## config.mk

```make
export PLATFORM = ihp-sg13g2
export DESIGN_NAME = eth_wrr_sched
export DESIGN_NICKNAME = d
export VERILOG_FILES = /design/src/rtl/eth_wrr_sched_pkg.sv /design/src/rtl/eth_rr_pick.sv /design/src/rtl/eth_wrr_sched.sv
export SDC_FILE = /design/constraint.sdc
export NUM_CORES = 1
export LEC_CHECK = 0
export BUFFER_PORTS_ARGS = -buffer_cell sg13g2_buf_2
export CAP_MARGIN = 20
export CORE_AREA = 24 24 123 126
export CTS_CLUSTER_DIAMETER = 40
export DETAILED_ROUTE_END_ITERATION = 16
export DIE_AREA = 0 0 147 150
export PLACE_DENSITY = 0.75
export RECOVER_POWER = 25
export SKIP_CTS_REPAIR_TIMING = 1
export SLEW_MARGIN = 20
export SYNTH_ARGS = -nofsm -noshare
export SYNTH_HDL_FRONTEND = slang
export SYNTH_SLANG_ARGS = --single-unit
```

## constraint.sdc

```tcl
create_clock -name clk -period 1.7 [get_ports clk]
set_input_delay 0.17 -clock clk [delete_from_list [all_inputs] [get_ports clk]]
set_output_delay 0.17 -clock clk [all_outputs]
set_load 0.1 [all_outputs]
```

## src/rtl/eth_wrr_sched_pkg.sv

```systemverilog
// Shared helpers for the Ethernet frame-level weighted round-robin scheduler.
package eth_wrr_sched_pkg;

  function automatic int unsigned wrap_next(input int unsigned idx, input int unsigned n);
    return (idx + 1 >= n) ? 0 : idx + 1;
  endfunction

endpackage

```

## src/rtl/eth_rr_pick.sv

```systemverilog
// Rotating priority encoder: first set request bit at or after start, wrapping.
module eth_rr_pick #(
  parameter int S_COUNT = 4,
  parameter int IDX_W   = $clog2(S_COUNT)
) (
  input  logic [S_COUNT-1:0] request,
  input  logic [IDX_W-1:0]   start,
  output logic [S_COUNT-1:0] onehot,
  output logic [IDX_W-1:0]   enc,
  output logic               valid
);

  always_comb begin
    int cand;
    cand  = 0;
    enc   = '0;
    valid = 1'b0;
    // Walk from the farthest candidate back to start so the nearest one wins.
    for (int i = S_COUNT - 1; i >= 0; i--) begin
      cand = int'(start) + i;
      if (cand >= S_COUNT) cand = cand - S_COUNT;
      if (request[IDX_W'(cand)]) begin
        valid = 1'b1;
        enc   = IDX_W'(cand);
      end
    end
    onehot = valid ? (S_COUNT'(1) << enc) : '0;
  end

endmodule

```

## src/rtl/eth_wrr_sched.sv

```systemverilog
// Frame-level weighted round-robin arbiter with acknowledge release and a
// grant watchdog that reports (but never revokes) over-long frames.
module eth_wrr_sched
  import eth_wrr_sched_pkg::*;
#(
  parameter int S_COUNT       = 4,
  parameter int WEIGHT_WIDTH  = 4,
  parameter int TIMEOUT_WIDTH = 16
) (
  input  logic                              clk,
  input  logic                              rst_n,
  input  logic [S_COUNT-1:0]                request,
  input  logic [S_COUNT-1:0]                acknowledge,
  input  logic                              enable,
  input  logic [S_COUNT*WEIGHT_WIDTH-1:0]   cfg_weight,
  input  logic [TIMEOUT_WIDTH-1:0]          cfg_timeout,
  output logic [S_COUNT-1:0]                grant,
  output logic                              grant_valid,
  output logic [$clog2(S_COUNT)-1:0]        grant_encoded,
  output logic                              timeout_pulse,
  output logic [$clog2(S_COUNT)-1:0]        timeout_port
);

  localparam int IDX_W = $clog2(S_COUNT);

  typedef enum logic {IDLE = 1'b0, GRANT = 1'b1} state_e;

  state_e                state, state_n;
  logic [S_COUNT-1:0]    grant_n, pick_onehot;
  logic                  grant_valid_n, pick_valid, hold;
  logic [IDX_W-1:0]      grant_encoded_n, last_port, last_port_n, timeout_port_n;
  logic [IDX_W-1:0]      start_idx, pick_enc, sel_idx;
  logic [WEIGHT_WIDTH-1:0]  credit, credit_n, sel_weight;
  logic [TIMEOUT_WIDTH-1:0] wd, wd_n, wd_inc;
  logic                  fired, fired_n, timeout_pulse_n;

  assign start_idx  = IDX_W'(wrap_next(32'(last_port), S_COUNT));
  assign hold       = (credit != '0) && request[last_port];
  assign sel_idx    = hold ? last_port : pick_enc;
  assign sel_weight = cfg_weight[sel_idx*WEIGHT_WIDTH +: WEIGHT_WIDTH];
  assign wd_inc     = (wd == '1) ? wd : wd + 1'b1;

  eth_rr_pick #(.S_COUNT(S_COUNT), .IDX_W(IDX_W)) u_pick (
    .request (request),
    .start   (start_idx),
    .onehot  (pick_onehot),
    .enc     (pick_enc),
    .valid   (pick_valid)
  );

  always_comb begin
    state_n         = state;
    grant_n         = grant;
    grant_valid_n   = grant_valid;
    grant_encoded_n = grant_encoded;
    credit_n        = credit;
    last_port_n     = last_port;
    wd_n            = wd;
    fired_n         = fired;
    timeout_pulse_n = 1'b0;
    timeout_port_n  = timeout_port;
    case (state)
      IDLE: begin
        if (enable && pick_valid) begin
          state_n         = GRANT;
          grant_n         = hold ? (S_COUNT'(1) << last_port) : pick_onehot;
          grant_valid_n   = 1'b1;
          grant_encoded_n = sel_idx;
          wd_n            = '0;
          fired_n         = 1'b0;
          if (hold) begin
            credit_n = credit - 1'b1;
          end else begin
            // Weight 0 behaves as 1, so the fresh credit never underflows.
            credit_n    = (sel_weight == '0) ? '0 : sel_weight - 1'b1;
            last_port_n = sel_idx;
          end
        end
      end
      GRANT: begin
        if (acknowledge[grant_encoded]) begin
          state_n       = IDLE;
          grant_n       = '0;
          grant_valid_n = 1'b0;
        end else begin
          wd_n = wd_inc;
          if ((cfg_timeout != '0) && !fired && (wd_inc == cfg_timeout)) begin
            timeout_pulse_n = 1'b1;
            timeout_port_n  = grant_encoded;
            fired_n         = 1'b1;
          end
        end
      end
      default: state_n = IDLE;
    endcase
  end

  always_ff @(posedge clk or negedge rst_n) begin
    if (!rst_n) begin
      state         <= IDLE;
      grant         <= '0;
      grant_valid   <= 1'b0;
      grant_encoded <= '0;
      credit        <= '0;
      last_port     <= IDX_W'(S_COUNT - 1);
      wd            <= '0;
      fired         <= 1'b0;
      timeout_pulse <= 1'b0;
      timeout_port  <= '0;
    end else begin
      state         <= state_n;
      grant         <= grant_n;
      grant_valid   <= grant_valid_n;
      grant_encoded <= grant_encoded_n;
      credit        <= credit_n;
      last_port     <= last_port_n;
      wd            <= wd_n;
      fired         <= fired_n;
      timeout_pulse <= timeout_pulse_n;
      timeout_port  <= timeout_port_n;
    end
  end

endmodule

```

## Yosys cells after proc, flatten, opt, wreduce, memory -nomap -nowiden

Cells that the tools add are included.

| storage, ports and cells | value |
|---|---|
| output and inout bits | 10 |
| bits of input ports | 43 |
| word-level logic and storage cells | 112 |
| register bits | 34 |

| operators by class | value |
|---|---|
| equality and inequality tests | 6 |
| multiplexer cells | 54 |
| bitwise operators | 3 |
| shifts and indexed selects | 3 |
| reductions and logical operators | 14 |
| add/subtract/negate cells | 11 |
| $lt $le $gt $ge | 11 |

Operators by type and width:

| operator | number |
|---|---|
| 16-bit two-way mux | 3 |
| 16-bit one-hot mux with 2 select lines | 1 |
| 1-bit two-way mux | 24 |
| 4-bit two-way mux | 6 |
| 2-bit two-way mux | 10 |
| 16-bit by 1-bit adder with 16-bit output (second input constant) | 1 |
| 16-bit equality test | 1 |
| 16-bit equality test (second input constant) | 1 |
| 2-bit by 4-bit less-than comparator with 1-bit output (second input constant) | 4 |
| 16-bit nonzero test | 1 |
| 16-bit by 5-bit variable part select with 4-bit output | 1 |
| 1-bit binary-select mux with 2-bit select | 6 |
| 3-bit >= comparator (second input constant) | 4 |
| 3-bit AND reduction | 3 |
| 4-bit one-hot mux with 2 select lines | 1 |
| 1-bit by 2-bit left shift with 4-bit output (first input constant) | 2 |
| 2-bit by 1-bit subtractor with 2-bit output (second input constant) | 4 |
| 4-bit by 1-bit subtractor with 4-bit output (second input constant) | 2 |
| 2-bit by 1-bit adder with 3-bit output (second input constant) | 2 |
| 2-bit by 2-bit adder with 3-bit output (second input constant) | 2 |
| 2-bit by 3-bit less-than comparator with 1-bit output (second input constant) | 2 |
| 1-bit one-hot mux with 2 select lines | 3 |
| 2-bit AND reduction | 3 |
| 1-bit logical AND | 4 |
| 7 further kinds | 11 |

## Logic depth before layout (Yosys ltp)

Gate-level depths: netlist (run 1).

| depth | value |
|---|---|
| depth in word-level cells | 18 |
| gate-level depth with buffers | 10 |

## Hierarchy

From an unflattened synthesis (run 1), not the netlist that was laid out.

| second synthesis, totals | value |
|---|---|
| cell total of the unflattened synthesis | 378 |
| area, all modules | 5203.2 µm² |

By module, submodules not included:

| module | seq. area each (µm²) | times used | cells each | area an instance (µm²) |
|---|---|---|---|---|
| eth_wrr_sched | 1665.6 | 1 | 345 | 4867.7 |
| eth_rr_pick | 0.0 | 1 | 33 | 335.6 |

## Worst setup path after synthesis (run 1)

Ideal clock, no wire load.

| timing | value |
|---|---|
| kind | register to register |
| start | reg grant_encoded[0] |
| end | reg timeout_port[0] |
| cell stages (with the launch flop) | 8 |
| setup time | 124 ps |
| clock period less this slack | 1968 ps |
| arrival | 1844 ps |
| slack | -268 ps |
| path through | dfrbpq_1 -> mux4_1 -> nand2b_2 -> or4_1 -> nor4_2 -> and3_1 -> nand4_1 -> mux2_1 |

| between the ends | value |
|---|---|
| word-level cells in the longest chain between the ends | 4 |

RTL lines:

| what | line | RTL |
|---|---|---|
| start: declaration | eth_wrr_sched.sv:19 | `output logic [$clog2(S_COUNT)-1:0] grant_encoded,` |
| start signal: assignment | eth_wrr_sched.sv:114 | `grant_encoded <= grant_encoded_n;` |
| 1-bit binary-select mux with 2-bit select | eth_wrr_sched.sv:81 | `if (acknowledge[grant_encoded]) begin` |
| 1-bit two-way mux (not written as such) | eth_wrr_sched.sv:81 |  |
| 1-bit inverter (no source line) | - |  |
| 3-bit AND reduction (no source line) | - |  |
| end signal: assignment | eth_wrr_sched.sv:120 | `timeout_port <= timeout_port_n;` |
| end: declaration | eth_wrr_sched.sv:21 | `output logic [$clog2(S_COUNT)-1:0] timeout_port` |

Several ways; a longest one is shown, not always the timed one. The select of a mux whose other input is x is not followed.
A chain may end at the register's enable or synchronous reset.

## Worst setup path in the final report (run 1)

| timing | value |
|---|---|
| start | reg wd[1] |
| end | reg timeout_port[1] |

| between the ends | value |
|---|---|
| word-level cells in the longest chain between the ends | 5 |
| elaborated cells on any way between the ends | 6 |
| those cells by class | add/sub: 1; eq/ne: 2; mux: 1; reduce/logical: 2 |

RTL lines:

| what | line | RTL |
|---|---|---|
| start: declaration | eth_wrr_sched.sv:34 | `logic [TIMEOUT_WIDTH-1:0] wd, wd_n, wd_inc;` |
| start signal: assignment | eth_wrr_sched.sv:117 | `wd <= wd_n;` |
| 16-bit by 1-bit adder with 16-bit output / 16-bit equality test (equally long branches) | eth_wrr_sched.sv:41 | `assign wd_inc = (wd == '1) ? wd : wd + 1'b1;` |
| 16-bit two-way mux (*) | eth_wrr_sched.sv:41 |  |
| 16-bit equality test (*) | eth_wrr_sched.sv:87 | `if ((cfg_timeout != '0) && !fired && (wd_inc == cfg_timeout)) begin` |
| 1-bit logical AND (*) | eth_wrr_sched.sv:87 |  |
| 3-bit AND reduction (no source line) (*) | - |  |

Mark *: on every way between the ends. The rest lies on a longest branch, timed or not.

==> results of run 1 <==
## cell type report
class / instances / area (µm²)
clock buffer: 9 / 131
clock inverter: 6 / 32.7
fill: 572 / 3940
inverter: 12 / 65.3
multi-input combinational: 279 / 3000
sequential: 34 / 1670
timing repair buffer: 105 / 878
## cell families after synthesis
kind of cell,synth area share
compound gates,0.171
flops,0.345
buf+inv,0.0405
simple gates,0.332
mux,0.0698
xor+xnor,0.0420
## Yosys cell counts
cell type / n / area [µm²]
sg13g2_nand3_1: 16 / 145
sg13g2_dfrbpq_1: 34 / 1670
sg13g2_and3_2: 1 / 12.7
sg13g2_or3_1: 2 / 25.4
sg13g2_nor2_1: 32 / 232
sg13g2_or4_1: 2 / 29.0
sg13g2_buf_4: 2 / 29.0
sg13g2_nand2b_1: 11 / 99.8
sg13g2_nand4_1: 10 / 109
sg13g2_nand2b_2: 1 / 14.5
sg13g2_nand3b_1: 4 / 50.8
sg13g2_buf_1: 7 / 50.8
sg13g2_a221oi_1: 6 / 87.1
sg13g2_o21ai_1: 32 / 290
sg13g2_and2_1: 7 / 63.5
sg13g2_xnor2_1: 12 / 174
sg13g2_xor2_1: 2 / 29.0
sg13g2_mux4_1: 6 / 229
sg13g2_nor4_1: 9 / 98.0
sg13g2_or2_1: 6 / 54.4
sg13g2_inv_1: 12 / 65.3
sg13g2_nor2b_1: 13 / 118
sg13g2_nor3_1: 13 / 118
sg13g2_a21o_1: 5 / 63.5
sg13g2_nand2_1: 26 / 189
sg13g2_buf_2: 3 / 27.2
sg13g2_buf_8: 1 / 23.6
sg13g2_and3_1: 6 / 76.2
sg13g2_mux2_1: 6 / 109
sg13g2_nor2_2: 2 / 21.8
sg13g2_nor3_2: 2 / 32.7
sg13g2_a22oi_1: 12 / 130
sg13g2_a21oi_1: 28 / 254
sg13g2_and4_1: 5 / 72.6
sg13g2_nor4_2: 2 / 43.5
## layer usage
layer / part of all wire / vias to the layer above / GRT usage / routed length (µm)
Metal3: 0.45 / 128 / 0.111 / 5230
Metal1: - / 1480 / - / -
Metal4: 0.056 / 0 / 0.00170 / 643
Metal2: 0.49 / 1338 / 0.184 / 5630
Metal5: 0 / - / 0 / 0
## how the worst max path moves through the flow
stage	startpoint	end	slack, ns
3_5_place_dp	wd[0]	timeout_port[1]	0.002
5_1_grt	wd[1]	timeout_port[1]	-0.15
6_report	wd[1]	timeout_port[1]	-0.04
2_1_floorplan	grant_encoded[0]	timeout_port[0]	0.03
3_3_place_gp	last_port[0]	credit[0]	0.05
4_1_cts	wd[0]	timeout_port[1]	-0.04
## per-stage QoR
stage / setup TNS [ns] / std cells / power, mW
5_1_grt: -0.425 / 445 / 3.56
3_3_place_gp: 0 / 421 / 2.88
3_5_place_dp: 0 / 421 / 2.91
6_report: -0.0744 / 445 / 3.38
2_1_floorplan: 0 / 338 / 2.53
4_1_cts: -0.0524 / 436 / 3.32
## power groups by stage
stage	combinational [mW]	sequential, mW	clock, mW
global route	1.65	1.46	0.456
detailed placement	1.46	1.45	0
CTS	1.46	1.44	0.419
global placement	1.44	1.44	0
finish	1.53	1.45	0.404
floorplan	0.846	1.68	0
## worst max-delay path, delay by kind of cell (launching register included)
kind / cells / cell delay (ns)
AOI/OAI and AO/OA: 2 / 0.20
and+or+nand+nor: 4 / 0.64
DFF: 1 / 0.20
xor gates and xnor gates: 1 / 0.20
buffers and inverters: 2 / 0.23
muxes: 1 / 0.14
## sequential cells by signal, indices dropped and copies added (netlist names)
register and flops:
credit 4, fired 1, grant_valid 1, state 1, timeout_port 2, grant 4, wd 16, grant_encoded 2
timeout_pulse 1, last_port 2
==> impl_results.html, run 1 <==
<table>
<tr><th>Metric</th><th>Value</th></tr>
<tr><th colspan="2">Floorplan</th></tr>
<tr><td>Die boundary height</td><td>150 µm</td></tr>
<tr><td>Initial standard-cell utilization of the core</td><td>0.497</td></tr>
<tr><td>Die Width</td><td>147 µm</td></tr>
<tr><td>Number of top-level pins</td><td>53</td></tr>
<tr><td>Die outline area</td><td>22,100 µm²</td></tr>
<tr><td>Placeable Area</td><td>between 9000 and 10,000 µm²</td></tr>
<tr><td>Floorplan row count</td><td>26</td></tr>
<tr><td>Number of well taps</td><td>0</td></tr>
<tr><th colspan="2">Yosys</th></tr>
<tr><td>Syn_nets</td><td>381</td></tr>
<tr><td>Share of the yosys chip area belonging to registers</td><td>0.345</td></tr>
<tr><td>Number of instances in the synthesized netlist</td><td>338</td></tr>
<tr><td>Number of unique standard cell types used by synthesis</td><td>35</td></tr>
<tr><td>Number of synthesized register bits</td><td>34</td></tr>
<tr><td>Average instance area after synthesis</td><td>~14 µm²</td></tr>
<tr><td>Number of warnings issued by yosys</td><td>1</td></tr>
<tr><td>Netlist Area Pre-Place</td><td>4830 µm²</td></tr>
<tr><th colspan="2">Detailed routing</th></tr>
<tr><td>Post-detailed-routing wire length</td><td>11,500 µm</td></tr>
<tr><td>Total vias in the final route</td><td>2,946</td></tr>
<tr><td>Detailed-routing iteration count for the pre-antenna-repair pass</td><td>4</td></tr>
<tr><td>Remaining antenna violation count</td><td>0</td></tr>
<tr><td>Detailed router's first-iteration violation count</td><td>202</td></tr>
<tr><td>Per-cell via count in the routed design</td><td>6.62</td></tr>
<tr><td>Routed wirelength normalized by instance count</td><td>25.9 µm</td></tr>
<tr><td>Residual DRC</td><td>0</td></tr>
<tr><th colspan="2">Worst setup path</th></tr>
<tr><td>Endpoint required time on the critical path</td><td>1.80 ns</td></tr>
<tr><td>Cell-by-cell listing of the critical path</td><td>and4_1 -&gt; buf_2 -&gt; nand4_1 -&gt; xnor2_1 -&gt; and2_1 -&gt; o21ai_1 -&gt; a22oi_1 -&gt; nand4_1 -&gt; buf_2 -&gt; mux2_1</td></tr>
<tr><td>Launching element type of the critical path</td><td>flip-flop</td></tr>
<tr><td>Type of the setup path with the least slack</td><td>reg2reg</td></tr>
<tr><td>Slowest library cell on the worst path</td><td>sg13g2_dfrbpq_2</td></tr>
<tr><td>Capturing point of the worst reg2reg path</td><td>timeout_port[1]</td></tr>
<tr><td>Worst reg-to-reg setup slack</td><td>-0.04 ns</td></tr>
<tr><td>Cell count of the worst reg-to-reg path</td><td>10</td></tr>
<tr><td>Reg2Reg Launch Point</td><td>wd[1]</td></tr>
<tr><td>Category of the worst setup path capture point</td><td>flip-flop</td></tr>
<tr><td>Arrival time worst endpoint</td><td>1.85 ns</td></tr>
<tr><td>Maximum single-stage delay on the critical path</td><td>0.20 ns</td></tr>
<tr><td>Highest net fanout along the worst path</td><td>4</td></tr>
<tr><th colspan="2">Placed design</th></tr>
<tr><td>Setup Slack @ Placement</td><td>between 0.002 and 0.0025 ns</td></tr>
<tr><td>Post-DP Area</td><td>5500 µm²</td></tr>
<tr><td>Number of buffers inserted by port buffering</td><td>52</td></tr>
<tr><td>Routability congestion estimate</td><td>0.572</td></tr>
<tr><td>Detail Placement HPWL</td><td>approximately 9300 µm</td></tr>
<tr><th colspan="2">Pwr</th></tr>
<tr><td>Gate power share</td><td>0.452</td></tr>
<tr><td>Switching part of the total power</td><td>0.356</td></tr>
<tr><td>IR Drop Worst-Case VDD</td><td>6420 µV</td></tr>
<tr><td>Leakage power figure</td><td>266 nW</td></tr>
<tr><td>Internal power contribution</td><td>2.17 mW</td></tr>
<tr><td>Clock network fraction of total power</td><td>0.120</td></tr>
<tr><td>PD cells</td><td>584 nW/µm²</td></tr>
<tr><td>Net switching power</td><td>1.20 mW</td></tr>
<tr><td>Register share of total power</td><td>0.429</td></tr>
<tr><th colspan="2">Clocking</th></tr>
<tr><td>Number of buffers between clock root and the deepest sink</td><td>2</td></tr>
<tr><td>Inserted Clock Buffers</td><td>9</td></tr>
<tr><td>Clock slew seen by the registers of the worst setup and hold paths</td><td>0.04 ns</td></tr>
<tr><td>Total number of clock tree sinks</td><td>34</td></tr>
<tr><td>Clock tree from TritonCTS</td><td>done</td></tr>
<tr><td>Root Buffer</td><td>sg13g2_buf_4</td></tr>
<tr><td>Htree depth</td><td>3</td></tr>
<tr><td>Insertion delay to the later sink of the worst-skew pair</td><td>approximately 0.22 ns</td></tr>
<tr><th colspan="2">Timing</th></tr>
<tr><td>Worst slew margin relative to its limit</td><td>0.904</td></tr>
<tr><td>Share of the clock period used by the worst path</td><td>1.03</td></tr>
<tr><td>Maximum achievable frequency</td><td>574 MHz</td></tr>
<tr><td>Worst Tran Pin Value</td><td>between 0.2 and 0.25 ns</td></tr>
<tr><td>Max-fanout violation count</td><td>0</td></tr>
<tr><td>Final worst hold slack</td><td>0.246 ns</td></tr>
<tr><td>Number of pins exceeding their max-slew limit in the final report</td><td>0</td></tr>
<tr><td>Worst Setup Slack, final</td><td>-0.0429 ns</td></tr>
<tr><td>Number of failing hold endpoints at the final stage</td><td>0</td></tr>
<tr><td>Unrepaired setup endpoints after global routing</td><td>yes</td></tr>
<tr><td>Post-layout minimum cycle time</td><td>1.74 ns</td></tr>
<tr><td>Final setup violating endpoints</td><td>2</td></tr>
<tr><td>Worst Clk Skew</td><td>0.00522 ns</td></tr>
<tr><th colspan="2">Final layout</th></tr>
<tr><td>Area added between synthesis and finish</td><td>19.6%</td></tr>
<tr><td>Finished Core Util</td><td>0.595</td></tr>
<tr><td>Share of cells above drive strength 1</td><td>0.189</td></tr>
<tr><td>Highest-count cells in the layout ignoring fill and taps</td><td>sg13g2_buf_2, sg13g2_buf_1, sg13g2_o21ai_1, sg13g2_nor2_1, sg13g2_dfrbpq_1</td></tr>
<tr><td>Area of all placed cells without fillers</td><td>between 5000 and 6000 µm²</td></tr>
<tr><td>Inserted Diodes</td><td>0</td></tr>
<tr><td>Net total in the final layout</td><td>484</td></tr>
<tr><td>Leading cell type in the layout, fill and taps excluded</td><td>sg13g2_buf_2</td></tr>
<tr><th colspan="2">GRT</th></tr>
<tr><td>Pin count of the biggest net entering global routing</td><td>9</td></tr>
<tr><td>Number of antenna violations at the first check in global routing</td><td>0</td></tr>
<tr><td>Number of global-route vias before repair</td><td>2,833</td></tr>
<tr><td>Wire length of the first global-routing pass</td><td>17,900 µm</td></tr>
<tr><td>Total grt overflow</td><td>0</td></tr>
<tr><td>Total global routing track utilization</td><td>0.0717</td></tr>
<tr><th colspan="2">Worst hold path</th></tr>
<tr><td>Hold Path Depth</td><td>5</td></tr>
<tr><td>Sink of the worst hold path</td><td>grant[0]</td></tr>
<tr><td>Hold Crit Class</td><td>in2reg</td></tr>
<tr><td>Worst hold start</td><td>request[0]</td></tr>
<tr><th colspan="2">Status</th></tr>
<tr><td>Result of the run</td><td>finished, violations left</td></tr>
<tr><td>Violated checks</td><td>setup timing</td></tr>
<tr><th colspan="2">Job</th></tr>
<tr><td># Max-Cap Violations</td><td>0</td></tr>
</table>
Power figures use the tool's default switching activity.
==> run 2: changes to the inputs <==
--- a/config.mk
+++ b/config.mk
@@ -8,10 +8,11 @@
 export BUFFER_PORTS_ARGS = -buffer_cell sg13g2_buf_2
 export CAP_MARGIN = 20
 export CORE_AREA = 24 24 123 126
+export CTS_BUF_LIST = sg13g2_buf_8
 export CTS_CLUSTER_DIAMETER = 40
 export DETAILED_ROUTE_END_ITERATION = 16
 export DIE_AREA = 0 0 147 150
-export PLACE_DENSITY = 0.75
+export PLACE_DENSITY = 0.72
 export RECOVER_POWER = 25
 export SKIP_CTS_REPAIR_TIMING = 1
 export SLEW_MARGIN = 20
==> constraint.sdc (replaced) <==
create_clock -name clk -period 1.9 [get_ports clk]
set_input_delay 0.19 -clock clk [delete_from_list [all_inputs] [get_ports clk]]
set_output_delay 0.19 -clock clk [all_outputs]
set_load 0.1 [all_outputs]
==> impl_results.html, run 2 (synthesis results as in run 1) <==
<table>
<tr><th>Metric</th><th>Value</th></tr>
<tr><th colspan="2">Status</th></tr>
<tr><td>Result of the run</td><td>completed</td></tr>
<tr><th colspan="2">Timing</th></tr>
<tr><td>Share of the clock period used by the worst path</td><td>0.944</td></tr>
<tr><td>Post-Route Setup TNS</td><td>0 ns</td></tr>
<tr><td>Post-layout minimum cycle time</td><td>1.79 ns</td></tr>
<tr><td>Max-fanout violation count</td><td>0</td></tr>
<tr><td>Worst Tran Pin Value</td><td>0.301 ns</td></tr>
<tr><td>Maximum achievable frequency</td><td>roughly 560 MHz</td></tr>
<tr><td>Final setup violating endpoints</td><td>0</td></tr>
<tr><td>Number of failing hold endpoints at the final stage</td><td>0</td></tr>
<tr><td>Worst slew margin relative to its limit</td><td>0.880</td></tr>
<tr><td>Number of pins exceeding their max-slew limit in the final report</td><td>0</td></tr>
<tr><td>Worst Clk Skew</td><td>0.00437 ns</td></tr>
<tr><th colspan="2">Detailed routing</th></tr>
<tr><td>Per-cell via count in the routed design</td><td>6.54</td></tr>
<tr><td>Total vias in the final route</td><td>2,840</td></tr>
<tr><td>Residual DRC</td><td>0</td></tr>
<tr><td>Routed wirelength normalized by instance count</td><td>26.7 µm</td></tr>
<tr><td>Post-detailed-routing wire length</td><td>11,600 µm</td></tr>
<tr><td>Detailed router's first-iteration violation count</td><td>172</td></tr>
<tr><td>Detailed-routing iteration count for the pre-antenna-repair pass</td><td>4</td></tr>
<tr><td>Remaining antenna violation count</td><td>0</td></tr>
<tr><th colspan="2">Floorplan</th></tr>
<tr><td>Initial standard-cell utilization of the core</td><td>0.497</td></tr>
<tr><td>Die outline area</td><td>22,100 µm²</td></tr>
<tr><td>Floorplan row count</td><td>26</td></tr>
<tr><td>Placeable Area</td><td>9720 µm²</td></tr>
<tr><td>Number of well taps</td><td>0</td></tr>
<tr><td>Number of top-level pins</td><td>53</td></tr>
<tr><td>Die boundary height</td><td>150 µm</td></tr>
<tr><td>Die Width</td><td>147 µm</td></tr>
<tr><th colspan="2">Worst setup path</th></tr>
<tr><td>Maximum single-stage delay on the critical path</td><td>0.24 ns</td></tr>
<tr><td>Arrival time worst endpoint</td><td>around 1.9 ns</td></tr>
<tr><td>Slowest library cell on the worst path</td><td>sg13g2_and4_2</td></tr>
<tr><td>Cell-by-cell listing of the critical path</td><td>and4_2 -&gt; and3_2 -&gt; buf_1 -&gt; nand4_1 -&gt; nand3_1 -&gt; nand3b_1 -&gt; nor4_2 -&gt; nand4_1 -&gt; buf_2 -&gt; mux2_1</td></tr>
<tr><td>Cell seen most often among critical-path stages</td><td>sg13g2_nand4_1</td></tr>
<tr><td>Type of the setup path with the least slack</td><td>reg2reg</td></tr>
<tr><td>Category of the worst setup path capture point</td><td>flip-flop</td></tr>
<tr><td>Endpoint required time on the critical path</td><td>1.95 ns</td></tr>
<tr><td>Highest net fanout along the worst path</td><td>6</td></tr>
<tr><td>Launching element type of the critical path</td><td>flip-flop</td></tr>
<tr><th colspan="2">Placed design</th></tr>
<tr><td>Post-DP Area</td><td>approximately 5400 µm²</td></tr>
<tr><td>Routability congestion estimate</td><td>0.582</td></tr>
<tr><td>Number of buffers inserted by port buffering</td><td>52</td></tr>
<tr><td>Detail Placement HPWL</td><td>9350 µm</td></tr>
<tr><th colspan="2">Clocking</th></tr>
<tr><td>Inserted Clock Buffers</td><td>9</td></tr>
<tr><td>Insertion delay to the later sink of the worst-skew pair</td><td>0.17 ns</td></tr>
<tr><td>Total number of clock tree sinks</td><td>34</td></tr>
<tr><td>Clock slew seen by the registers of the worst setup and hold paths</td><td>0.03 ns</td></tr>
<tr><td>Number of buffers between clock root and the deepest sink</td><td>2</td></tr>
<tr><td>Htree depth</td><td>3</td></tr>
<tr><td>Root Buffer</td><td>sg13g2_buf_8</td></tr>
<tr><td>Clock tree from TritonCTS</td><td>done</td></tr>
<tr><th colspan="2">GRT</th></tr>
<tr><td>Pin count of the biggest net entering global routing</td><td>9</td></tr>
<tr><td>Wire length of the first global-routing pass</td><td>18,200 µm</td></tr>
<tr><td>Number of global-route vias before repair</td><td>2,820</td></tr>
<tr><td>Total grt overflow</td><td>0</td></tr>
<tr><td>Total global routing track utilization</td><td>0.0734</td></tr>
<tr><td>Number of antenna violations at the first check in global routing</td><td>0</td></tr>
<tr><th colspan="2">Pwr</th></tr>
<tr><td>Leakage power figure</td><td>272 nW</td></tr>
<tr><td>PD cells</td><td>551 nW/µm²</td></tr>
<tr><td>IR Drop Worst-Case VDD</td><td>4930 µV</td></tr>
<tr><th colspan="2">Final layout</th></tr>
<tr><td>Area of all placed cells without fillers</td><td>5750 µm²</td></tr>
<tr><td>Regs by FF count</td><td>wd x16, credit x4, grant x4</td></tr>
<tr><td>Leading cell type in the layout, fill and taps excluded</td><td>sg13g2_buf_2</td></tr>
<tr><td>Highest-count cells in the layout ignoring fill and taps</td><td>sg13g2_buf_2, sg13g2_buf_1, sg13g2_dfrbpq_1, sg13g2_o21ai_1, sg13g2_nor2_1</td></tr>
<tr><td>Net total in the final layout</td><td>472</td></tr>
<tr><td>Inserted Diodes</td><td>0</td></tr>
<tr><td>Share of cells above drive strength 1</td><td>0.177</td></tr>
<tr><td>Area added between synthesis and finish</td><td>19.0%</td></tr>
<tr><td>Flip-flop count of the largest register after layout</td><td>16</td></tr>
<tr><td>Register ranked first by flip-flop count</td><td>wd</td></tr>
<tr><td>Fill cells</td><td>566</td></tr>
<tr><th colspan="2">Worst hold path</th></tr>
<tr><td>Hold Crit Class</td><td>reg2reg</td></tr>
<tr><th colspan="2">Job</th></tr>
<tr><td># Max-Cap Violations</td><td>0</td></tr>
</table>
-- run 2: area by class of cell --
cell class                 count  area, µm²  share of cell area
timing repair buffer          93        771               0.134
clock buffer                   9        212              0.0369
sequential                    34       1670               0.290
multi-input combinational    279       3000               0.521
clock inverter                 7       38.1             0.00662
inverter                      12       65.3              0.0114
-- run 2: per-stage QoR --
stage	setup WS [ns]	instances	util	power [mW]	hold slack [ns]
after floorplan	0.0589	338	-	2.26	0.283
after global placement	0.132	410	0.558	2.57	0.276
after detailed placement	0.0545	410	0.558	2.59	0.276
after CTS	0.0339	426	0.583	3.16	0.251
after global routing	-0.00422	434	0.592	3.34	0.307
final	0.107	434	0.592	3.17	0.280
-- run 2: where the power goes --
group / internal [mW] / switching (mW) / total [mW]
Sequential: 1.20 / 0.0951 / 1.30
Clock: 0.358 / 0.211 / 0.570
Combinational: 0.515 / 0.793 / 1.31
Total: 2.07 / 1.10 / 3.17
-- run 2: path summary, 6_finish.rpt --
| kind | startpoint | endpoint | slack [ns] | cells past startpoint |
|---|---|---|---|---|
| worst max register to register | wd[0] | timeout_port[0] | 0.11 | 10 |
| min in group asynchronous | rst_n | wd[8] | 0.32 | 1 |
| worst min register to register | grant[2] | grant[2] | 0.28 | 2 |
| max in group asynchronous | rst_n | credit[2] | 1.06 | 3 |
| worst max-delay path | wd[0] | timeout_port[0] | 0.11 | 10 |
| worst min-delay path | grant[2] | grant[2] | 0.28 | 2 |
-- run 2: layer usage --
metal / vias up / wire length [µm] / global-route usage / part of all wire
Metal2: 1289 / 5830 / 0.182 / 0.50
Metal3: 91 / 5300 / 0.118 / 0.46
Metal1: 1460 / - / - / -
Metal5: - / 0 / 0 / 0
Metal4: 0 / 447 / 0.00192 / 0.039
-- run 2: critical path, delay by kind of cell (launching register included) --
kind	cells	cell delay, ns
buffers and inverters	2	0.24
flip-flops	1	0.23
multiplexers	1	0.13
AND/OR/NAND/NOR	7	1.07
==> run 3: changes to the inputs <==
--- a/config.mk
+++ b/config.mk
@@ -12,7 +12,7 @@
 export CTS_CLUSTER_DIAMETER = 40
 export DETAILED_ROUTE_END_ITERATION = 16
 export DIE_AREA = 0 0 147 150
-export PLACE_DENSITY = 0.72
+export PLACE_DENSITY = 0.75
 export RECOVER_POWER = 25
 export SKIP_CTS_REPAIR_TIMING = 1
 export SLEW_MARGIN = 20
==> constraint.sdc (replaced) <==
create_clock -name clk -period 1.5 [get_ports clk]
set_input_delay 0.15 -clock clk [delete_from_list [all_inputs] [get_ports clk]]
set_output_delay 0.15 -clock clk [all_outputs]
set_load 0.1 [all_outputs]
==> impl_results.html, run 3 (synthesis results as in run 1) <==
<table>
<tr><th>Metric</th><th>Value</th></tr>
<tr><th colspan="2">Status</th></tr>
<tr><td>Result of the run</td><td>finished, violations left</td></tr>
<tr><td>Violated checks</td><td>setup timing</td></tr>
<tr><th colspan="2">Placed design</th></tr>
<tr><td>Count of placed standard cells including taps</td><td>about 470</td></tr>
<tr><td>Routability congestion estimate</td><td>0.585</td></tr>
<tr><td>Number of buffers inserted by port buffering</td><td>between 50 and 60</td></tr>
<tr><td>Post-DP Area</td><td>about 6000 µm²</td></tr>
<tr><td>Detail Placement HPWL</td><td>9780 µm</td></tr>
<tr><th colspan="2">Pwr</th></tr>
<tr><td>Gate power share</td><td>0.454</td></tr>
<tr><td>Internal power contribution</td><td>2.83 mW</td></tr>
<tr><td>Clock network fraction of total power</td><td>0.167</td></tr>
<tr><td>Net switching power</td><td>1.46 mW</td></tr>
<tr><td>PD cells</td><td>672 nW/µm²</td></tr>
<tr><td>Switching part of the total power</td><td>0.340</td></tr>
<tr><td>Overall power of the completed layout</td><td>4.29 mW</td></tr>
<tr><td>IR Drop Worst-Case VDD</td><td>6000 µV</td></tr>
<tr><td>Register share of total power</td><td>0.379</td></tr>
<tr><td>Leakage power figure</td><td>between 200 and 250 nW</td></tr>
<tr><th colspan="2">Timing</th></tr>
<tr><td>Post-layout minimum cycle time</td><td>1.72 ns</td></tr>
<tr><td>Post-Route Setup TNS</td><td>-0.866 ns</td></tr>
<tr><td>Number of pins exceeding their max-slew limit in the final report</td><td>0</td></tr>
<tr><td>Max-fanout violation count</td><td>0</td></tr>
<tr><td>Worst Setup Slack, final</td><td>-0.217 ns</td></tr>
<tr><td>Worst Clk Skew</td><td>roughly 0.0022 ns</td></tr>
<tr><td>Final worst hold slack</td><td>0.286 ns</td></tr>
<tr><td>Worst slew margin relative to its limit</td><td>0.907</td></tr>
<tr><td>Number of failing hold endpoints at the final stage</td><td>0</td></tr>
<tr><td>Final setup violating endpoints</td><td>8</td></tr>
<tr><td>Worst Tran Pin Value</td><td>0.234 ns</td></tr>
<tr><td>Unrepaired setup endpoints after global routing</td><td>yes</td></tr>
<tr><td>Maximum achievable frequency</td><td>582 MHz</td></tr>
<tr><td>Share of the clock period used by the worst path</td><td>1.14</td></tr>
<tr><th colspan="2">Clocking</th></tr>
<tr><td>Total number of clock tree sinks</td><td>34</td></tr>
<tr><td>Insertion delay to the later sink of the worst-skew pair</td><td>0.17 ns</td></tr>
<tr><td>Number of buffers between clock root and the deepest sink</td><td>2</td></tr>
<tr><td>Clock tree from TritonCTS</td><td>done</td></tr>
<tr><td>Root Buffer</td><td>sg13g2_buf_8</td></tr>
<tr><td>Clock slew seen by the registers of the worst setup and hold paths</td><td>0.03 ns</td></tr>
<tr><td>Htree depth</td><td>3</td></tr>
<tr><td>Inserted Clock Buffers</td><td>9</td></tr>
<tr><th colspan="2">GRT</th></tr>
<tr><td>Metal3 Resource Use GR</td><td>0.118</td></tr>
<tr><td>Total grt overflow</td><td>0</td></tr>
<tr><td>Gr busiest metal</td><td>Metal2</td></tr>
<tr><td>Total global routing track utilization</td><td>0.0727</td></tr>
<tr><td>Metal4 usage in global routing</td><td>0.00255</td></tr>
<tr><td>Pin count of the biggest net entering global routing</td><td>9</td></tr>
<tr><td>Wire length of the first global-routing pass</td><td>18,300 µm</td></tr>
<tr><td>Number of global-route vias before repair</td><td>3,018</td></tr>
<tr><td>Metal2 demand-to-capacity share in global routing</td><td>0.178</td></tr>
<tr><td>Number of antenna violations at the first check in global routing</td><td>0</td></tr>
<tr><th colspan="2">Worst hold path</th></tr>
<tr><td>Hold Crit Class</td><td>reg2reg</td></tr>
<tr><th colspan="2">Detailed routing</th></tr>
<tr><td>Remaining antenna violation count</td><td>0</td></tr>
<tr><td>Routed wirelength normalized by instance count</td><td>~23 µm</td></tr>
<tr><td>Detailed router's first-iteration violation count</td><td>192</td></tr>
<tr><td>Post-detailed-routing wire length</td><td>between 10,000 and 15,000 µm</td></tr>
<tr><td>Residual DRC</td><td>0</td></tr>
<tr><td>Total vias in the final route</td><td>3,092</td></tr>
<tr><td>Detailed-routing iteration count for the pre-antenna-repair pass</td><td>4</td></tr>
<tr><td>Per-cell via count in the routed design</td><td>a little over 6</td></tr>
<tr><th colspan="2">Worst setup path</th></tr>
<tr><td>Arrival time worst endpoint</td><td>1.77 ns</td></tr>
<tr><td>Endpoint required time on the critical path</td><td>between 1.5 and 2 ns</td></tr>
<tr><td>Category of the worst setup path capture point</td><td>flip-flop</td></tr>
<tr><td>Launching element type of the critical path</td><td>flip-flop</td></tr>
<tr><td>Type of the setup path with the least slack</td><td>reg2reg</td></tr>
<tr><td>Highest net fanout along the worst path</td><td>4</td></tr>
<tr><th colspan="2">Final layout</th></tr>
<tr><td>Flip-flop count of the largest register after layout</td><td>16</td></tr>
<tr><td>Net total in the final layout</td><td>539</td></tr>
<tr><td>Regs by FF count</td><td>wd x16, credit x4, grant x4</td></tr>
<tr><td>Leading cell type in the layout, fill and taps excluded</td><td>sg13g2_buf_1</td></tr>
<tr><td>Inserted Diodes</td><td>0</td></tr>
<tr><td>Area of all placed cells without fillers</td><td>6380 µm²</td></tr>
<tr><td>Share of cells above drive strength 1</td><td>0.212</td></tr>
<tr><td>Highest-count cells in the layout ignoring fill and taps</td><td>sg13g2_buf_1, sg13g2_buf_2, sg13g2_o21ai_1, sg13g2_nor2_1, sg13g2_dfrbpq_1</td></tr>
<tr><td>Area added between synthesis and finish</td><td>32.0%</td></tr>
<tr><td>Fill cells</td><td>533</td></tr>
<tr><td>Register ranked first by flip-flop count</td><td>wd</td></tr>
<tr><td>Final instance count without filler cells</td><td>501</td></tr>
<tr><th colspan="2">Job</th></tr>
<tr><td># Max-Cap Violations</td><td>0</td></tr>
<tr><th colspan="2">Floorplan</th></tr>
<tr><td>Initial standard-cell utilization of the core</td><td>0.497</td></tr>
<tr><td>Number of top-level pins</td><td>53</td></tr>
<tr><td>Die boundary height</td><td>around 150 µm</td></tr>
<tr><td>Number of well taps</td><td>0</td></tr>
<tr><td>Placeable Area</td><td>between 9000 and 10,000 µm²</td></tr>
<tr><td>Die Width</td><td>147 µm</td></tr>
<tr><td>Die outline area</td><td>22,100 µm²</td></tr>
<tr><td>Floorplan row count</td><td>26</td></tr>
</table>
-- run 3: cell type report --
type                            instances  area (µm²)  share of cell area
Multi-Input combinational cell        279        3050               0.478
Sequential cell                        34        1670               0.262
Timing Repair Buffer                  160        1340               0.210
Clock buffer                            9         212              0.0333
Inverter                               12        67.1              0.0105
Clock inverter                          7        38.1             0.00597
-- run 3: worst max-delay path, cell delays in order, from the launching register on --
cell and delay (ns):
sg13g2_dfrbpq_1 0.18, sg13g2_and4_2 0.21, sg13g2_buf_2 0.10, sg13g2_nand3_1 0.08, sg13g2_buf_4 0.09, sg13g2_buf_1 0.07
sg13g2_nor2_1 0.09, sg13g2_xnor2_1 0.11, sg13g2_nor2_1 0.07, sg13g2_nor4_2 0.13, sg13g2_nand4_1 0.21, sg13g2_buf_4 0.14
sg13g2_mux2_1 0.13
-- run 3: stage by stage --
step	setup slack, ns	utilization
2_1_floorplan	-0.175	-
3_3_place_gp	-0.194	0.613
3_5_place_dp	-0.264	0.613
4_1_cts	-0.270	0.639
5_1_grt	-0.298	0.657
6_report	-0.217	0.657
-- run 3: metal layers --
| metal | routed length (µm) | vias to the layer above |
|---|---|---|
| Metal1 | - | 1592 |
| Metal2 | 5750 | 1377 |
| Metal3 | 5360 | 121 |
| Metal4 | 644 | 2 |
| Metal5 | 15 | - |
-- run 3: power by group through the flow --
stage / clock network [mW] / registers [mW] / logic [mW]
floorplan: 0 / 1.91 / 1.01
global placement: 0 / 1.62 / 1.78
detailed placement: 0 / 1.63 / 1.81
CTS: 0.726 / 1.62 / 1.81
global route: 0.769 / 1.64 / 2.11
finish: 0.716 / 1.62 / 1.95
-- run 3: final timing paths --
path                       startpoint              end  slack [ns]  cells past startpoint
setup / recovery                wd[3]  timeout_port[0]       -0.22                     12
hold / removal               grant[3]         grant[3]        0.29                      2
setup reg to reg                wd[3]  timeout_port[0]       -0.22                     12
hold reg to reg              grant[3]         grant[3]        0.29                      2
max in group asynchronous       rst_n            wd[0]        0.73                      3
min in group asynchronous       rst_n            wd[9]        0.31                      1
